==> src/rtl/battleship_turn_controller.sv <==
// Game sequencer for player-vs-PC battleship: ship-count decision, placement,
// alternating firing turns with a per-turn countdown, and win/lose tracking.
module battleship_turn_controller #(
  parameter int unsigned MAX_SHIPS    = 5,
  parameter int unsigned TURN_SECONDS = 15,
  parameter int unsigned TIMER_W      = 4
) (
  input  logic               clk,
  input  logic               rst,
  input  logic               ships_decided,
  input  logic [2:0]         player_amount_ships,
  input  logic               player_place,
  input  logic               player_fire,
  input  logic               pc_fire,
  input  logic               shot_hit,
  input  logic               tick_1s,
  input  logic               restart,
  output logic               decision,
  output logic               place_en,
  output logic               player_turn,
  output logic               pc_turn,
  output logic               auto_fire,
  output logic [TIMER_W-1:0] timer_sec,
  output logic [2:0]         ships_total,
  output logic [2:0]         player_hits,
  output logic [2:0]         pc_hits,
  output logic               game_won,
  output logic               game_lost,
  output logic [2:0]         state_code
);

  localparam int unsigned CNT_W = 3;

  typedef enum logic [2:0] {
    S_DECIDE = 3'd0,
    S_PLACE  = 3'd1,
    S_PLAYER = 3'd2,
    S_PC     = 3'd3,
    S_WIN    = 3'd4,
    S_LOSE   = 3'd5
  } state_t;

  localparam logic [CNT_W-1:0]   MAX_SHIPS_C = CNT_W'(MAX_SHIPS);
  localparam logic [TIMER_W-1:0] TURN_LOAD   = TIMER_W'(TURN_SECONDS);

  state_t             state, state_n;
  logic [CNT_W-1:0]   placed, placed_n;
  logic [CNT_W-1:0]   ships_n, player_hits_n, pc_hits_n;
  logic [TIMER_W-1:0] timer_n;
  logic               auto_fire_n;

  assign state_code = state;

  // Next-state and next-datapath decode; events outside their state fall through to defaults.
  always_comb begin
    state_n       = state;
    placed_n      = placed;
    ships_n       = ships_total;
    player_hits_n = player_hits;
    pc_hits_n     = pc_hits;
    timer_n       = timer_sec;
    auto_fire_n   = 1'b0;

    unique case (state)
      S_DECIDE: begin
        timer_n = '0;
        if (ships_decided && (player_amount_ships != '0)) begin
          ships_n  = (player_amount_ships > MAX_SHIPS_C) ? MAX_SHIPS_C : player_amount_ships;
          placed_n = '0;
          state_n  = S_PLACE;
        end
      end

      S_PLACE: begin
        timer_n = '0;
        if (player_place) begin
          placed_n = placed + CNT_W'(1);
          if (placed_n == ships_total) begin
            state_n = S_PLAYER;
            timer_n = TURN_LOAD;
          end
        end
      end

      S_PLAYER: begin
        // A committed shot takes priority over a same-cycle timeout.
        if (player_fire) begin
          if (shot_hit && (player_hits < ships_total)) begin
            player_hits_n = player_hits + CNT_W'(1);
          end
          timer_n = '0;
          state_n = (player_hits_n == ships_total) ? S_WIN : S_PC;
        end else if (tick_1s) begin
          if (timer_sec <= TIMER_W'(1)) begin
            timer_n     = '0;
            auto_fire_n = 1'b1;
            state_n     = S_PC;
          end else begin
            timer_n = timer_sec - TIMER_W'(1);
          end
        end
      end

      S_PC: begin
        timer_n = '0;
        if (pc_fire) begin
          if (shot_hit && (pc_hits < ships_total)) begin
            pc_hits_n = pc_hits + CNT_W'(1);
          end
          if (pc_hits_n == ships_total) begin
            state_n = S_LOSE;
          end else begin
            state_n = S_PLAYER;
            timer_n = TURN_LOAD;
          end
        end
      end

      S_WIN, S_LOSE: begin
        timer_n = '0;
        if (restart) begin
          ships_n       = '0;
          player_hits_n = '0;
          pc_hits_n     = '0;
          placed_n      = '0;
          state_n       = S_DECIDE;
        end
      end

      default: begin
        state_n = S_DECIDE;
        timer_n = '0;
      end
    endcase
  end

  // State, counters and registered flag outputs.
  always_ff @(posedge clk or negedge rst) begin
    if (!rst) begin
      state       <= S_DECIDE;
      placed      <= '0;
      ships_total <= '0;
      player_hits <= '0;
      pc_hits     <= '0;
      timer_sec   <= '0;
      auto_fire   <= 1'b0;
      decision    <= 1'b1;
      place_en    <= 1'b0;
      player_turn <= 1'b0;
      pc_turn     <= 1'b0;
      game_won    <= 1'b0;
      game_lost   <= 1'b0;
    end else begin
      state       <= state_n;
      placed      <= placed_n;
      ships_total <= ships_n;
      player_hits <= player_hits_n;
      pc_hits     <= pc_hits_n;
      timer_sec   <= timer_n;
      auto_fire   <= auto_fire_n;
      decision    <= (state_n == S_DECIDE);
      place_en    <= (state_n == S_PLACE);
      player_turn <= (state_n == S_PLAYER);
      pc_turn     <= (state_n == S_PC);
      game_won    <= (state_n == S_WIN);
      game_lost   <= (state_n == S_LOSE);
    end
  end

endmodule

==> config.mk <==
export PLATFORM = asap7
export DESIGN_NAME = battleship_turn_controller
export DESIGN_NICKNAME = d
export VERILOG_FILES = /design/src/rtl/battleship_turn_controller.sv
export SDC_FILE = /design/constraint.sdc
export NUM_CORES = 1
export LEC_CHECK = 0
export ABC_CLOCK_PERIOD_IN_PS = 530
export BUFFER_PORTS_ARGS = -buffer_cell BUFx3_ASAP7_75t_R
export CAP_MARGIN = 20
export CORE_ASPECT_RATIO = 0.75
export CORE_MARGIN = 1
export CORE_UTILIZATION = 25
export CORNER = WC
export CTS_CLUSTER_DIAMETER = 30
export DETAILED_ROUTE_END_ITERATION = 7
export SLEW_MARGIN = 5
export SYNTH_ARGS = -nofsm -noshare
export SYNTH_HDL_FRONTEND = slang
export SYNTH_SLANG_ARGS = --single-unit
==> constraint.sdc <==
# times in ps, capacitances in fF
create_clock -name clk -period 530 [get_ports clk]
set_input_delay 106 -clock clk [delete_from_list [all_inputs] [get_ports clk]]
set_output_delay 106 -clock clk [all_outputs]
set_load 0.5 [all_outputs]
==> impl_metrics.ini, run 1 <==
[clocking]
cts_buffers = 3
clk_pin_slew_ps = 45
cts_max_level = 1
post_cts_resize_count = 0
cts_root_buf = BUFx4
holdBufCountCts = 0
clockBufferDepth = 2
clkLatencyLatePin_ps = 80
cts_setup_buffers = 0
cts.sinks = 26
cts_tree = done

[route]
m3_length_um = 284
wirelength_m2_um = 253
drtPass1Iterations = 3
wl_um = 605
dr.first_iter.drc_count = 46
drc_errors = 0
wl_m4_um = 49
viasPerCell = 6.21
wire_per_inst_um = 1.75
drt.antenna.violating_nets = 0
dr_total_vias = 2147

[yosys]
netlist_area_um2 = 28.2
synth_ff_type = DFFASRHQNx1
yosys.area.top_type = DFFASRHQNx1
avgSynthCellArea_um2 = 0.130
synth_top_area_share = 0.349
synth-seq-cells = 26
async_flop_share = 1.00
synth_area_leaders = DFFASRHQNx1 (35%), AO21x1 (7.1%), OA21x2 (4.7%), INVx1 (4.7%), AND2x2 (4.0%)
syn_inst = 217
seq_area_frac_synth = 0.349
ys.warnings.count = 1
synth.distinct_cells = 39

[cells_and_area]
nNetsFinal = 293
instances_no_fill = 346
utilization = 0.314
final_cell_mix = BUFx3 (35), INVx1 (30), DFFASRHQNx1 (26), TIEHIx1 (26), AO21x1 (23)
layout-drive-gt1-share = 0.379
final_common_cell = BUFx3
area_growth_pct = 20.9
fin_area_um2 = 34.1
antennaDiodeCount = 0

[floorplanning]
coreArea_um2 = 109
dieHeight_um = 11.2
initial_core_util = 0.259
die_area_um2 = 160
die_w_um = 14.3
core.rowCount = 33
io_pins = 35

[sta]
rsz0062_at_grt = false
hold_viol_final = 0
maxSlewHeadroom = 0.570
min_period_over_period = 0.962
finalSetupViolCount = 0
finalClockSkew_ps = 5.70
layout_min_cycle_time_ps = 510
tightest_slew_ps = 138
fmax_mhz = 1960
fin_tns_setup_ps = 0
slew_violations = 0

[pwr]
p_per_area_nw_per_um2 = 9360
power_mw = 0.319
vdd_ir_drop_max_mv = 1.70
leakagePower_nw = 374

[global_route]
grt_max_degree = 27
track_usage = 0.0475
grt_pass1_vias = 2009
grt.overflow.total = 0
grt_pass1_wl_um = 980

[worst_setup_path]
endpoint_kind = flip-flop
required_ps = 584
start_kind = flip-flop
crit_type = reg -> reg
cp.arrival_ps = 564
critical_path_peak_fanout = 7

[status]
outcome = finished, final reports clean

[placed_design]
placed_area_um2 = 33.7
dpl.hpwl_um = 491
gp_congestion = 0.523
dp.cells = 342
numPortBuffers = 34

[min_path]
hp-class = in -> async

[job]
max_cap_violations = 0
[cell usage after synthesis (2+ instances only)]
cell type and instances:
OA211x2 7, AND2x4 2, XOR2x2 5, INVx3 2, OAI22x1 2, OAI21x1 3, BUFx2 3, XNOR2x1 3
AND3x2 2, AND5x1 2, DFFASRHQNx1 26, INVx2 3, AO32x1 2, OR5x1 4, OR3x1 7, AND2x2 13
AND3x1 12, BUFx6f 4, OR2x2 5, NOR2x1 5, OA21x2 13, AOI211x1 3, NAND2x1 12, INVx1 30
AO21x1 23, AND4x1 5, XNOR2x2 4, AOI21x1 4
[power by group]
part           internal [mW]  total (mW)  switching (mW)
clock                0.00871      0.0232          0.0145
sequential            0.0648      0.0867          0.0219
combinational          0.114       0.209          0.0954
total                  0.187       0.319           0.132
[worst max-delay path: stages (launching register included)]
cell and delay (ps):
DFFASRHQNx1 143, INVx3 38, OA211x2 68, OA211x2 51, AOI211x1 26, AOI211x1 26
BUFx2 49, OA211x2 63, AOI21x1 19
[kinds of logic after synthesis]
kind of cell | share of synthesized area
fa+ha+maj | 0.00465
xor+xnor | 0.0698
buf+inv | 0.107
flops | 0.349
simple gates | 0.239
compound gates | 0.228
other cells | 0.00155
[flip-flops by register name (all words and copies together) (netlist names)]
register	cells
decision	1
place_en	1
placed	3
pc_hits	3
player_hits	3
ships_total	3
game_lost	1
game_won	1
player_turn	1
state_code	3
auto_fire	1
timer_sec	4
pc_turn	1
[per-layer routing]
layer | share of wire | vias up | GRT usage
M4 | 0.081 | 25 | 0.0161
M6 | 0 | 0 | 0
M3 | 0.47 | 109 | 0.0911
M7 | 0 | - | 0
M5 | 0.030 | 0 | 0.00983
M1 | - | 831 | -
M2 | 0.42 | 1182 | 0.113
[final timing paths]
check,from,end,slack [ps],cells after the start
hold / removal,rst,game_won,29,1
setup reg to reg,pc_hits[0],timer_sec[0],20,8
setup / recovery,pc_hits[0],timer_sec[0],20,8
min in group clk,tick_1s,auto_fire,50,2
max in group asynchronous,rst,decision,436,1
hold reg to reg,timer_sec[2],timer_sec[2],92,1
[area by class of cell]
cell class                      count  area [um^2]
Clock buffer                        3        0.306
Fill cell                         552         74.6
Tap cell                           66         1.92
Timing Repair Buffer               43         3.65
Tie cell                           26         1.14
Clock inverter                      1       0.0729
Multi-Input combinational cell    144         15.3
Inverter                           37         1.87
Sequential cell                    26         9.86
[per-stage QoR]
step                      hold WS [ps]  setup WS [ps]
after global routing              31.9          0.285
after floorplan                   63.2           36.4
after detailed placement          91.6           17.7
final                             28.6           20.2
after CTS                         32.3           19.2
after global placement            93.5           22.2
Note: power is estimated with default switching activity, not from simulation.
==> inputs of run 2 (changes only) <==
--- a/config.mk
+++ b/config.mk
@@ -10,7 +10,7 @@
 export CAP_MARGIN = 20
 export CORE_ASPECT_RATIO = 0.75
 export CORE_MARGIN = 1
-export CORE_UTILIZATION = 25
+export CORE_UTILIZATION = 40
 export CORNER = WC
 export CTS_CLUSTER_DIAMETER = 30
 export DETAILED_ROUTE_END_ITERATION = 7
==> run 2 against run 1 <==
Compared with the run above:
- count of clock-buffer cells in the layout unchanged
- die area is 32% lower
- final cell count is 2.9% lower
- critical path depth is the same
- non-clock buffer count up 5
- sequential share of layout area is 0.17 points higher
- worst setup slack got worse by 2.2 ps
- wire length is 6.6% lower
- maximum frequency is 0.43% lower
- utilization increased by 19 points
- combinational power is 2% higher
- critical path type unchanged
- critical endpoint is now player_turn
- largest power group unchanged
==> impl_metrics.ini, run 2 (synthesis gave the netlist of run 1 again) <==
[worst_setup_path]
crit_type = reg -> reg
reg2reg_depth = 8
crit_family = compound AO/OA/AOI/OAI gates
worstPathBufferInverterCount = 2
critical_path_peak_fanout = 7
cp_slowest_cell = DFFASRHQNx1
cp.arrival_ps = 565
ff2ff_setup_slack_ps = 18
endpoint_kind = flip-flop
timing.rr.end = player_turn
rr_startpoint = pc_hits[0]
path_cells = INVx3, BUFx2, AND2x2, OA211x2, AO21x1, OA211x2, NOR2x1, AND3x2
required_ps = 583
max_stage_delay_ps = 149
critPathMostFrequentCell = OA211x2
start_kind = flip-flop

[global_route]
track_usage = 0.0657
grt_pass1_wl_um = 925
grt_pass1_vias = 1945
grt_max_degree = 27
grt.overflow.total = 0

[status]
outcome = finished, final reports clean

[clocking]
clkLatencyLatePin_ps = 76
post_cts_resize_count = 0
holdBufCountCts = 0
cts_buffers = 3
cts.sinks = 26
cts_tree = done
clockBufferDepth = 2
clk_pin_slew_ps = 68
cts_root_buf = BUFx2
cts_max_level = 1
cts_setup_buffers = 0

[sta]
min_period_over_period = 0.966
finalSetupViolCount = 0
whs_ps = 29.3
slew_violations = 0
layout_min_cycle_time_ps = 512
tightest_slew_ps = 125
rsz0062_at_grt = false
hold_viol_final = 0
fin_tns_setup_ps = 0
fmax_mhz = 1950
maxSlewHeadroom = 0.608
finalClockSkew_ps = 7.97

[route]
dr.first_iter.drc_count = 33
wl_um = 565
drtPass1Iterations = 3
wire_per_inst_um = 1.68
drc_errors = 0
drt.antenna.violating_nets = 0
dr_total_vias = 2126
viasPerCell = 6.33

[floorplanning]
initial_core_util = 0.416
io_pins = 35
core.rowCount = 26
die_w_um = 11.7
dieHeight_um = 9.27
die_area_um2 = 108
coreArea_um2 = 67.9

[pwr]
p_seq_frac = 0.268
pwr-share-clk = 0.057
internal_power_mw = 0.186
leakagePower_nw = 377
p_per_area_nw_per_um2 = 9340
power.switching_mw = 0.130
switching_share = 0.412
power_mw = 0.317
vdd_ir_drop_max_mv = 2.25
combPwrFrac = 0.675

[cells_and_area]
largest-register = timer_sec
antennaDiodeCount = 0
final_common_cell = BUFx3
area_growth_pct = 20.2
layout-drive-gt1-share = 0.387
final_cell_mix = BUFx3 (35), INVx1 (30), DFFASRHQNx1 (26), TIEHIx1 (26), AO21x1 (23)
largest_reg_flops = 4
nNetsFinal = 298

[placed_design]
numPortBuffers = 34
gp_congestion = 0.586
dpl.hpwl_um = 458

[job]
max_cap_violations = 0

[min_path]
hp-class = in -> async
-- run 2: cell types whose count changed in the layout (fill, tap and decap cells not counted), sizes merged --
cell	previous run	this run
INV	38	37
BUF	46	51
-- run 2: routing by layer --
metal / vias to the layer above / track usage / wire length [um]
M1: 838 / - / -
M2: 1155 / 0.175 / 246
M3: 114 / 0.110 / 240
M4: 19 / 0.0208 / 59
M5: 0 / 0.0181 / 19
M6: 0 / 0 / 0
M7: - / 0 / 0
-- run 2: worst max path at each step --
| stage | from | endpoint | slack, ps | cells after the start |
|---|---|---|---|---|
| after CTS | pc_hits[0] | player_turn | 16 | 8 |
| after global routing | pc_hits[0] | player_turn | 5 | 8 |
| after global placement | pc_hits[0] | player_turn | 26 | 8 |
| final | pc_hits[0] | player_turn | 18 | 8 |
| after detailed placement | pc_hits[0] | player_turn | 28 | 8 |
| after floorplan | ships_total[0] | decision | 36 | 8 |
-- run 2: area by class of cell --
class / instances / area [um^2]
multi-input cells: 144 / 15.3
repair buffers: 48 / 4.01
well taps: 52 / 1.52
inverters: 37 / 1.87
tie cells: 26 / 1.14
clock buffers: 3 / 0.219
flip-flops and latches: 26 / 9.86
fillers: 417 / 34.0
-- run 2: stage by stage --
stage                     instance area, um^2  instances  setup slack (ps)  utilization
final                                    33.9        336              18.0        0.500
after global routing                     33.9        336              5.48        0.500
after CTS                                33.9        336              16.2        0.500
after detailed placement                 33.7        333              28.0        0.496
after global placement                   33.7        333              25.9        0.496
after floorplan                          29.3        242              36.4            -
-- run 2: power by group through the flow --
stage               clock network [mW]  registers, mW  logic (mW)
floorplan                            0         0.0816       0.177
global placement                     0         0.0864       0.213
detailed placement                   0         0.0865       0.214
CTS                             0.0187         0.0852       0.214
global route                    0.0200         0.0867       0.225
finish                          0.0180         0.0849       0.214
==> inputs of run 3 (changes only) <==
--- a/config.mk
+++ b/config.mk
@@ -14,6 +14,8 @@
 export CORNER = WC
 export CTS_CLUSTER_DIAMETER = 30
 export DETAILED_ROUTE_END_ITERATION = 7
+export HOLD_SLACK_MARGIN = 12.0
+export RECOVER_POWER = 100
 export SLEW_MARGIN = 5
 export SYNTH_ARGS = -nofsm -noshare
 export SYNTH_HDL_FRONTEND = slang
==> constraint.sdc (replaced) <==
# times in ps, capacitances in fF
create_clock -name clk -period 530 [get_ports clk]
set_input_delay 132.5 -clock clk [delete_from_list [all_inputs] [get_ports clk]]
set_output_delay 132.5 -clock clk [all_outputs]
set_load 0.5 [all_outputs]
==> run 3 against run 2 <==
Compared with the run above:
- non-clock buffer count down 1
- maximum frequency up 1.1%
- final cell count down 0.30%
- sequential share of layout area up 0.41 points
- utilization down 0.69 points
- critical path depth unchanged
- first-iteration DRC count down 3.0%
==> impl_metrics.ini, run 3 (synthesis gave the netlist of run 1 again) <==
[clocking]
clkLatencyLatePin_ps = 76
clk_pin_slew_ps = 70
cts_tree = done
holdBufCountCts = 0
cts.sinks = 26
cts_setup_buffers = 0
cts_max_level = 1
cts_root_buf = BUFx2
post_cts_resize_count = 0
cts_buffers = 3
clockBufferDepth = 2

[global_route]
grt_pass1_wl_um = 893
grt_max_degree = 27
grt_pass1_vias = 1868
track_usage = 0.0628
grt.m4_usage = 0.0234
grt_util_m3 = 0.110
use_m2 = 0.159
grt.overflow.total = 0
busiest_layer = M2

[placed_design]
gp_congestion = 0.565
placed_area_um2 = 33.5
dpl.hpwl_um = 447
numPortBuffers = 34

[worst_setup_path]
required_ps = 574
max_stage_delay_ps = 150
start_kind = flip-flop
cp.arrival_ps = 551
reg2reg_depth = 8
path_cells = INVx3, OA211x2, OA211x2, AOI211x1, AOI211x1, BUFx2, OA21x2, OAI22x1
ff2ff_setup_slack_ps = 23
timing.rr.end = timer_sec[2]
critical_path_peak_fanout = 7
rr_startpoint = pc_hits[0]
endpoint_kind = flip-flop
crit_type = reg -> reg
cp-startpoint = pc_hits[0]
cp_slowest_cell = DFFASRHQNx1
timing.critical_path.to = timer_sec[2]

[floorplanning]
die_area_um2 = 108
io_pins = 35
coreArea_um2 = 67.9
dieHeight_um = 9.27
initial_core_util = 0.416
core.rowCount = 26
die_w_um = 11.7

[sta]
fin_tns_setup_ps = 0
fmax_mhz = 1970
layout_min_cycle_time_ps = 507
slew_violations = 0
finalSetupViolCount = 0
finalClockSkew_ps = 9.11
min_period_over_period = 0.956
rsz0062_at_grt = false
hold_viol_final = 0
tightest_slew_ps = 191
maxSlewHeadroom = 0.402

[route]
drc_errors = 0
dr_total_vias = 2125
wire_per_inst_um = 1.66
drtPass1Iterations = 3
drt.antenna.violating_nets = 0
wl_um = 556
viasPerCell = 6.34
dr.first_iter.drc_count = 32
wirelength_m2_um = 249
wl_m4_um = 49
m3_length_um = 240

[cells_and_area]
n_fill_cell = 407
final_common_cell = BUFx2
nNetsFinal = 297
antennaDiodeCount = 0
area_growth_pct = 18.5
fin_area_um2 = 33.4
largest_reg_flops = 4
layout-drive-gt1-share = 0.371
final_cell_mix = BUFx2 (35), INVx1 (34), DFFASRHQNx1 (26), TIEHIx1 (26), AO21x1 (23)
largest-register = timer_sec

[job]
max_cap_violations = 0

[pwr]
p_per_area_nw_per_um2 = 9220
leakagePower_nw = 355
vdd_ir_drop_max_mv = 2.17

[status]
outcome = finished, final reports clean

[min_path]
hp-class = in -> reg
[run 3: changes by cell type in the layout (fill, tap and decap cells not counted), sizes merged]
cell | before | now
BUF | 51 | 50
[run 3: layout make-up]
cell class / count / area, um^2 / share of cell area
clock buffer: 3 / 0.219 / 0.00654
sequential: 26 / 9.86 / 0.295
tap: 52 / 1.52 / 0.0454
timing repair buffer: 47 / 3.65 / 0.109
tie: 26 / 1.14 / 0.0340
inverter: 37 / 1.76 / 0.0528
multi-input combinational: 144 / 15.3 / 0.457
[run 3: how the worst min path moves through the flow]
stage / cells after the start / slack [ps] / from / to
final: 2 / 74 / tick_1s / auto_fire
after floorplan: 1 / 84 / timer_sec[3] / timer_sec[3]
after CTS: 1 / 57 / rst / game_won
after global placement: 1 / 91 / timer_sec[3] / timer_sec[3]
after global routing: 2 / 69 / tick_1s / auto_fire
after detailed placement: 1 / 88 / timer_sec[3] / timer_sec[3]
[run 3: layer usage]
metal / vias up / part of all wire
M2: 1171 / 0.45
M1: 838 / -
M7: - / 0
M4: 17 / 0.088
M6: 0 / 0
M5: 0 / 0.029
M3: 99 / 0.43
[run 3: worst max-delay path, delay by kind of cell (launching register included)]
family                 cells  cell delay (ps)
buffers and inverters      2               93
flip-flops                 1              150
AO/OA/AOI/OAI              6              233
[run 3: power by group]
| group | leakage, nW | switching [mW] | internal, mW | total, mW |
|---|---|---|---|---|
| Sequential | 54.0 | 0.0174 | 0.0647 | 0.0822 |
| Combinational | 298 | 0.0968 | 0.111 | 0.208 |
| Clock | 2.83 | 0.0136 | 0.00462 | 0.0182 |
[run 3: per-stage QoR]
stage | worst slack [ps] | total power, mW | hold WS (ps) | instances | util
CTS | 11.1 | 0.315 | 57.5 | 334 | 0.497
finish | 23.5 | 0.308 | 73.6 | 335 | 0.493
detailed placement | 15.3 | 0.297 | 88.1 | 331 | 0.494
global placement | 18.0 | 0.297 | 90.8 | 331 | 0.494
floorplan | 36.4 | 0.259 | 84.0 | 242 | -
global route | 6.46 | 0.322 | 68.5 | 335 | 0.493
